`src/rtl/bus_arbiter_pkg.sv`:
```
// Shared definitions for the ibus/dbus to system-bus arbiter.
package bus_arbiter_pkg;

  typedef enum logic [2:0] {
    IDLE,
    I_REQ,
    I_RESP,
    D_REQ,
    D_RESP
  } arb_state_t;

  localparam int unsigned TAG_WRITE_BIT = 12;
  localparam int unsigned BEATS         = 8;

endpackage

```
`src/rtl/bus_arbiter.sv`:
```
// Two-master (ibus/dbus) arbiter onto the single system bus: one transaction
// outstanding, round-robin on ties, combinational routing inside a grant.
module bus_arbiter #(
  parameter int unsigned BUS_DATA_WIDTH = 64,
  parameter int unsigned BUS_TAG_WIDTH  = bus_arbiter_pkg::TAG_WRITE_BIT + 1,
  parameter int unsigned BEATS          = bus_arbiter_pkg::BEATS
) (
  input  logic                      clk,
  input  logic                      reset,
  input  logic [BUS_DATA_WIDTH-1:0] ibus_req,
  input  logic                      ibus_reqcyc,
  input  logic [BUS_TAG_WIDTH-1:0]  ibus_reqtag,
  output logic                      ibus_reqack,
  output logic                      ibus_respcyc,
  output logic [BUS_DATA_WIDTH-1:0] ibus_resp,
  output logic [BUS_TAG_WIDTH-1:0]  ibus_resptag,
  input  logic                      ibus_respack,
  input  logic [BUS_DATA_WIDTH-1:0] dbus_req,
  input  logic                      dbus_reqcyc,
  input  logic [BUS_TAG_WIDTH-1:0]  dbus_reqtag,
  output logic                      dbus_reqack,
  output logic                      dbus_respcyc,
  output logic [BUS_DATA_WIDTH-1:0] dbus_resp,
  output logic [BUS_TAG_WIDTH-1:0]  dbus_resptag,
  input  logic                      dbus_respack,
  output logic [BUS_DATA_WIDTH-1:0] bus_req,
  output logic                      bus_reqcyc,
  output logic [BUS_TAG_WIDTH-1:0]  bus_reqtag,
  input  logic                      bus_reqack,
  input  logic                      bus_respcyc,
  input  logic [BUS_DATA_WIDTH-1:0] bus_resp,
  input  logic [BUS_TAG_WIDTH-1:0]  bus_resptag,
  output logic                      bus_respack
);
  import bus_arbiter_pkg::*;

  localparam int unsigned WR_BIT    = BUS_TAG_WIDTH - 1;
  localparam logic [3:0]  LAST_WR   = 4'(BEATS);
  localparam logic [3:0]  LAST_RESP = 4'(BEATS - 1);

  arb_state_t state;
  logic [3:0] beat_cnt;
  logic       last_d;

  logic                      req_phase, resp_phase, sel_d;
  logic                      own_reqcyc, own_respack;
  logic [BUS_DATA_WIDTH-1:0] own_req;
  logic [BUS_TAG_WIDTH-1:0]  own_reqtag;
  logic                      req_beat, resp_beat;

  assign req_phase   = (state == I_REQ)  || (state == D_REQ);
  assign resp_phase  = (state == I_RESP) || (state == D_RESP);
  assign sel_d       = (state == D_REQ)  || (state == D_RESP);

  assign own_reqcyc  = sel_d ? dbus_reqcyc  : ibus_reqcyc;
  assign own_req     = sel_d ? dbus_req     : ibus_req;
  assign own_reqtag  = sel_d ? dbus_reqtag  : ibus_reqtag;
  assign own_respack = sel_d ? dbus_respack : ibus_respack;

  assign req_beat    = req_phase  && own_reqcyc  && bus_reqack;
  assign resp_beat   = resp_phase && bus_respcyc && own_respack;

  // Response data/tag are broadcast; only forced low while reset is held.
  assign ibus_resp    = reset ? '0 : bus_resp;
  assign dbus_resp    = reset ? '0 : bus_resp;
  assign ibus_resptag = reset ? '0 : bus_resptag;
  assign dbus_resptag = reset ? '0 : bus_resptag;

  always_comb begin
    bus_req      = '0;
    bus_reqcyc   = 1'b0;
    bus_reqtag   = '0;
    ibus_reqack  = 1'b0;
    dbus_reqack  = 1'b0;
    ibus_respcyc = 1'b0;
    dbus_respcyc = 1'b0;
    bus_respack  = 1'b0;
    if (req_phase) begin
      bus_req     = own_req;
      bus_reqcyc  = own_reqcyc;
      bus_reqtag  = own_reqtag;
      ibus_reqack = !sel_d && bus_reqack;
      dbus_reqack = sel_d  && bus_reqack;
    end
    if (resp_phase) begin
      ibus_respcyc = !sel_d && bus_respcyc;
      dbus_respcyc = sel_d  && bus_respcyc;
      bus_respack  = own_respack;
    end
  end

  always_ff @(posedge clk or posedge reset) begin
    if (reset) begin
      state    <= IDLE;
      beat_cnt <= '0;
      last_d   <= 1'b0;
    end else begin
      case (state)
        IDLE: begin
          beat_cnt <= '0;
          // On a tie the master that was not granted last wins.
          if (dbus_reqcyc && (!ibus_reqcyc || !last_d)) begin
            state  <= D_REQ;
            last_d <= 1'b1;
          end else if (ibus_reqcyc) begin
            state  <= I_REQ;
            last_d <= 1'b0;
          end
        end
        I_REQ, D_REQ: begin
          if (req_beat) begin
            if (!own_reqtag[WR_BIT]) begin
              state    <= sel_d ? D_RESP : I_RESP;
              beat_cnt <= '0;
            end else if (beat_cnt == LAST_WR) begin
              state    <= IDLE;
              beat_cnt <= '0;
            end else begin
              beat_cnt <= beat_cnt + 4'd1;
            end
          end else if (!own_reqcyc && (beat_cnt == '0)) begin
            state <= IDLE;
          end
        end
        I_RESP, D_RESP: begin
          if (resp_beat) begin
            if (beat_cnt == LAST_RESP) begin
              state    <= IDLE;
              beat_cnt <= '0;
            end else begin
              beat_cnt <= beat_cnt + 4'd1;
            end
          end
        end
        default: begin
          state    <= IDLE;
          beat_cnt <= '0;
        end
      endcase
    end
  end

endmodule

```
`config.mk`:
```
export PLATFORM = asap7
export DESIGN_NAME = bus_arbiter
export DESIGN_NICKNAME = d
export VERILOG_FILES = /design/src/rtl/bus_arbiter_pkg.sv /design/src/rtl/bus_arbiter.sv
export SDC_FILE = /design/constraint.sdc
export NUM_CORES = 1
export LEC_CHECK = 0
export BUFFER_PORTS_ARGS = -buffer_cell BUFx2_ASAP7_75t_R
export CAP_MARGIN = 25
export CORE_AREA = 1.5 1.5 14.9 15.1
export CORNER = BC
export DETAILED_ROUTE_END_ITERATION = 6
export DIE_AREA = 0 0 16.4 16.6
export PLACE_DENSITY = 0.66
export SYNTH_ARGS = -nofsm -noshare
export SYNTH_HDL_FRONTEND = slang
export SYNTH_SLANG_ARGS = --single-unit
```
`constraint.sdc`:
```
# times in ps, capacitances in fF
create_clock -name clk -period 270 [get_ports clk]
set_input_delay 13.5 -clock clk [delete_from_list [all_inputs] [get_ports clk]]
set_output_delay 13.5 -clock clk [all_outputs]
set_load 10 [all_outputs]
```
==> impl_metrics.tcl, run 1 <==
set metrics [dict create \
    die_x_um 16.4 \
    clk_path_buf_depth 2 \
    synth-async-reset-ratio 1.00 \
    cts_htree_levels 1 \
    grt_max_degree 41 \
    via_per_inst 6.00 \
    post-route-drc-count 0 \
    critPathKind "reg -> out" \
    whs_ps 4.00 \
    clock-sinks 8 \
    start_util 0.260 \
    fin_util 0.435 \
    slew-limit-headroom 0.602 \
    design.die.area_um2 272 \
    syn_area_um2 45.9 \
    outcome "completed" \
    hold_viol 0 \
    cp_slowest_cell "DFFASRHQNx1" \
    areaGrowthSynthToFinish_pct 67.4 \
    rows 49 \
    vias 5968 \
    tns_ps 0 \
    period_needed_ps 263 \
    layout-drive-gt1-share 0.831 \
    critPathRequiredTime_ps 257 \
    tightest_slew_ps 127 \
    crit_path_cell_trace "INVx2 > BUFx3 > AO21x1 > AND2x2 > BUFx2" \
    cp-startpoint "state[1]$_DFFE_PP0P_" \
    cts_resized 0 \
    clk_latency_ps 35 \
    port_buffers 475 \
    fmax_ghz 3.81 \
    dp_hpwl_mm 2.24 \
    syn_area_per_cell_um2 0.0898 \
    setup_viol 0 \
    cp.arrival_ps 249 \
    finalNetCount 1137 \
    r2r_start "state[1]$_DFFE_PP0P_" \
    dieHeight_um 16.6 \
    vdd_drop_max_uv 6550 \
    crit_path_max_incr_delay_ps 57 \
    ant_nets 0 \
    ys_types 30 \
    startpoint_type "flop" \
    root_buffer "BUFx4" \
    powerDensity_mw_per_mm2 32600 \
    fin_crit_sh 0.973 \
    routabilityCongestion 0.624 \
    synthFlopType "DFFASRHQNx1" \
    wl_mm 2.52 \
    num_antenna_cells 0 \
    fin_ws_ps 7.27 \
    coreArea_um2 176 \
    ios 476 \
    rsz0062_at_grt "no" \
    wl_per_cell_um 2.53 \
    grt_use_total 0.103 \
    final_common_cell "BUFx2" \
    drt_iter0_drc 94 \
    most-common-layout-cells "476 x BUFx2, 238 x AND2x2, 91 x AO21x1" \
    final_cell_area_um2 76.8 \
    gr-total-overflow 0 \
    dpl_cell_area_um2 76.4 \
    synth_warnings 1 \
    power_leakage_uw 0.0534 \
    crit_family "buffers and inverters" \
    tritoncts "built" \
    pre_cts_ws_ps 44.5 \
    min_from "ibus_reqcyc" \
    critical_path.max_fanout 37 \
    slew_viol_final 0 \
    grt_pass1_wl_mm 3.50 \
    crit_path_end_kind "primary output" \
    dr.pass1.iters 3 \
    cts_buffers 3 \
    seq_area_frac_synth 0.0661 \
    grt_pass1_vias 5630 \
    yosys_register_bits 8 \
    clock_skew_ps 1.61 \
    critPathBufInv 3 \
    synthCells 511 \
    clk_pin_slew_ps 11 \
    maxCapViolCount 0 \
    hp-class "in -> reg" \
]
==> power breakdown <==
| group | leakage [uW] | switching [uW] | internal [uW] | total [uW] |
|---|---|---|---|---|
| logic | 0.0523 | 1500 | 877 | 2370 |
| clock network | 0.000228 | 17.7 | 26.5 | 44.2 |
| registers | 0.000866 | 22.9 | 62.2 | 85.2 |
| total | 0.0534 | 1540 | 965 | 2500 |
==> layout make-up <==
type,count,area (um2)
fill,982,99.6
timing repair buffer,489,35.9
multi-input combinational,374,33.7
sequential,8,3.03
tap,98,2.86
inverter,14,0.671
tie,8,0.350
clock buffer,3,0.306
==> through the flow <==
| stage | power, uW | instances |
|---|---|---|
| after CTS | 2510 | 993 |
| final | 2500 | 994 |
| after floorplan | 2060 | 518 |
| after global placement | 2460 | 989 |
| after detailed placement | 2470 | 989 |
| after global routing | 2580 | 994 |
==> worst paths after layout <==
| check | to | slack (ps) | depth (start not counted) |
|---|---|---|---|
| max reg2reg | state[0]$_DFFE_PP0P_ | 55 | 7 |
| max in group asynchronous | state[0]$_DFFE_PP0P_ | 213 | 3 |
| min reg2reg | last_d$_DFFE_PP0P_ | 51 | 1 |
| min in group asynchronous | beat_cnt[0]$_DFFE_PP0P_ | 37 | 3 |
| max | bus_req[63] | 7 | 5 |
| min | last_d$_DFFE_PP0P_ | 4 | 3 |
==> cells by family after synthesis <==
kind of cell | share of synthesized area
compound gates | 0.216
other cells | 0.000953
flops | 0.0661
buf+inv | 0.198
simple gates | 0.519
==> state kept, by name, indices dropped and copies added, names as in the netlist <==
name	count
beat_cnt	4
state	3
last_d	1
==> what timing repair did <==
item | 4_1_cts | 5_1_grt
setup buffers | 0 | 1
setup endpoints to repair | 0 | 32
hold endpoints to repair | 1 | 0
hold buffers | 1 | 0
==> synth_stat cells (2+ instances only) <==
library cell | instances | area share
AND5x1 | 3 | 0.0076
AND2x2 | 238 | 0.45
BUFx3 | 2 | 0.0038
OR2x2 | 4 | 0.0076
AND3x1 | 9 | 0.017
DFFASRHQNx1 | 8 | 0.066
AOI21x1 | 2 | 0.0051
NAND2x1 | 3 | 0.0057
BUFx2 | 110 | 0.17
OA21x2 | 5 | 0.011
AOI211x1 | 2 | 0.0076
OR3x1 | 2 | 0.0038
AO32x1 | 2 | 0.0051
AND4x1 | 2 | 0.0044
AO21x1 | 91 | 0.17
OR4x1 | 3 | 0.0067
INVx1 | 12 | 0.011
==> worst reg2reg max path: cells and delay by family (launching register included) <==
kind	cells	stage delay, ps
AND/OR/NAND/NOR	4	95
buffers and inverters	1	26
AO/OA/AOI/OAI	2	32
flip-flops	1	57
==> metal layers <==
| metal | part of all wire | up-vias | global-route usage | wire length (um) |
|---|---|---|---|---|
| M1 | - | 2317 | - | - |
| M2 | 0.30 | 2754 | 0.187 | 754 |
| M3 | 0.38 | 622 | 0.176 | 958 |
| M4 | 0.19 | 275 | 0.0802 | 488 |
| M5 | 0.13 | 0 | 0.0704 | 316 |
| M6 | 0 | 0 | 0 | 0 |
| M7 | 0 | - | 0 | 0 |
Note: power is estimated with default switching activity, not from simulation.
==> inputs of run 2 (changes only) <==
--- a/config.mk
+++ b/config.mk
@@ -12,6 +12,7 @@
 export DETAILED_ROUTE_END_ITERATION = 6
 export DIE_AREA = 0 0 16.4 16.6
 export PLACE_DENSITY = 0.66
+export RECOVER_POWER = 100
 export SYNTH_ARGS = -nofsm -noshare
 export SYNTH_HDL_FRONTEND = slang
 export SYNTH_SLANG_ARGS = --single-unit
==> impl_metrics.tcl, run 2 (synthesis gave the netlist of run 1 again) <==
set metrics [dict create \
    dr.pass1.iters 4 \
    dieHeight_um 16.6 \
    grt_pass1_wl_mm 3.50 \
    worstRegToRegCells 7 \
    finalNetCount 1137 \
    tritoncts "built" \
    clk_pin_slew_ps 11 \
    p_total_uw 2490 \
    rsz0062_at_grt "no" \
    routabilityCongestion 0.624 \
    vias 6003 \
    rrSetupSlack_ps 52 \
    crit_family "buffers and inverters" \
    top_regs "beat_cnt (4), state (3), last_d (1)" \
    fin_util 0.434 \
    slew-limit-headroom 0.500 \
    design.die.area_um2 272 \
    grt_pass1_vias 5630 \
    post-route-drc-count 0 \
    wl_per_cell_um 2.53 \
    crit_top_cell "BUFx2" \
    fmax_ghz 3.77 \
    maxCapViolCount 0 \
    crit_path_max_incr_delay_ps 57 \
    hold_viol 0 \
    drt_iter0_drc 84 \
    cp-startpoint "state[1]$_DFFE_PP0P_" \
    via_per_inst 6.04 \
    outcome "completed" \
    root_buffer "BUFx4" \
    clk_path_buf_depth 2 \
    ant_nets 0 \
    pre_cts_ws_ps 44.5 \
    fin_ws_ps 5.05 \
    final_common_cell "BUFx2" \
    largest_reg_flops 4 \
    critPathBufInv 3 \
    crit_path_end_kind "primary output" \
    areaGrowthSynthToFinish_pct 67.0 \
    hp-class "in -> reg" \
    rows 49 \
    crit_path_cell_trace "INVx2 > BUFx2 > AO21x1 > AND2x2 > BUFx2" \
    critical_path.max_fanout 39 \
    die_x_um 16.4 \
    cts_resized 0 \
    grt_use_total 0.103 \
    tightest_slew_ps 160 \
    num_antenna_cells 0 \
    tns_ps 0 \
    port_buffers 475 \
    r2r_start "state[1]$_DFFE_PP0P_" \
    cp_slowest_cell "DFFASRHQNx1" \
    r2r-end "state[0]$_DFFE_PP0P_" \
    powerDensity_mw_per_mm2 32500 \
    power_leakage_uw 0.0532 \
    startpoint_type "flop" \
    grt_max_degree 41 \
    dp_hpwl_mm 2.24 \
    clk_latency_ps 35 \
    gr-total-overflow 0 \
    largest-register "beat_cnt" \
    cts_buffers 3 \
    cp.arrival_ps 251 \
    coreArea_um2 176 \
    ios 476 \
    most-common-layout-cells "481 x BUFx2, 239 x AND2x2, 91 x AO21x1" \
    start_util 0.260 \
    endpoint "bus_req[27]" \
    clock_skew_ps 1.43 \
    critPathRequiredTime_ps 257 \
    clock-sinks 8 \
    cts_htree_levels 1 \
    period_needed_ps 265 \
    wl_mm 2.52 \
    slew_viol_final 0 \
    vdd_drop_max_uv 6400 \
    cp.depth 5 \
    fin_crit_sh 0.981 \
    setup_viol 0 \
    layout-drive-gt1-share 0.829 \
    critPathKind "reg -> out" \
]
[run 2: final cells by class]
type | count | area [um2]
Timing Repair Buffer | 489 | 35.8
Fill cell | 986 | 99.8
Clock buffer | 3 | 0.306
Tap cell | 98 | 2.86
Sequential cell | 8 | 3.03
Multi-Input combinational cell | 374 | 33.7
Inverter | 14 | 0.627
Tie cell | 8 | 0.350
[run 2: where the power goes]
part	internal [uW]	switching (uW)	leakage, uW	total [uW]
logic	872	1490	0.0521	2370
clock network	26.5	17.6	0.000228	44.1
registers	62.2	21.5	0.000866	83.7
total	961	1530	0.0532	2490
[run 2: timing repair]
action	in CTS	in global routing
setup buffers	0	1
hold endpoints to repair	1	0
hold buffers	1	0
endpoints found under the setup margin	0	32
[run 2: metal layers]
layer	global-route usage	up-vias	wire (um)
M1	-	2317	-
M2	0.187	2770	753
M3	0.176	641	957
M4	0.0802	275	489
M5	0.0704	0	316
M6	0	0	0
M7	0	-	0
[run 2: worst min-delay path, delay by kind of cell]
kind / cells / cell delay [ps]
buffers and inverters: 1 / 16
AO/OA/AOI/OAI: 2 / 22
[run 2: metrics by stage]
stage | std cells | cell area, um2 | hold WS (ps)
after floorplan | 518 | 46.2 | 20.8
after global placement | 989 | 76.4 | 36.8
after detailed placement | 989 | 76.4 | 36.3
after CTS | 993 | 76.7 | 4.16
after global routing | 994 | 76.7 | 5.55
final | 994 | 76.7 | 4.35
[run 2: worst min-delay path by stage]
| stage | start | depth (start not counted) | endpoint |
|---|---|---|---|
| floorplan | ibus_reqcyc | 2 | last_d$_DFFE_PP0P_ |
| global placement | dbus_reqtag[12] | 3 | state[2]$_DFFE_PP0P_ |
| detailed placement | dbus_reqtag[12] | 3 | state[2]$_DFFE_PP0P_ |
| CTS | ibus_reqcyc | 3 | last_d$_DFFE_PP0P_ |
| global route | ibus_reqcyc | 3 | last_d$_DFFE_PP0P_ |
| finish | ibus_reqcyc | 3 | last_d$_DFFE_PP0P_ |
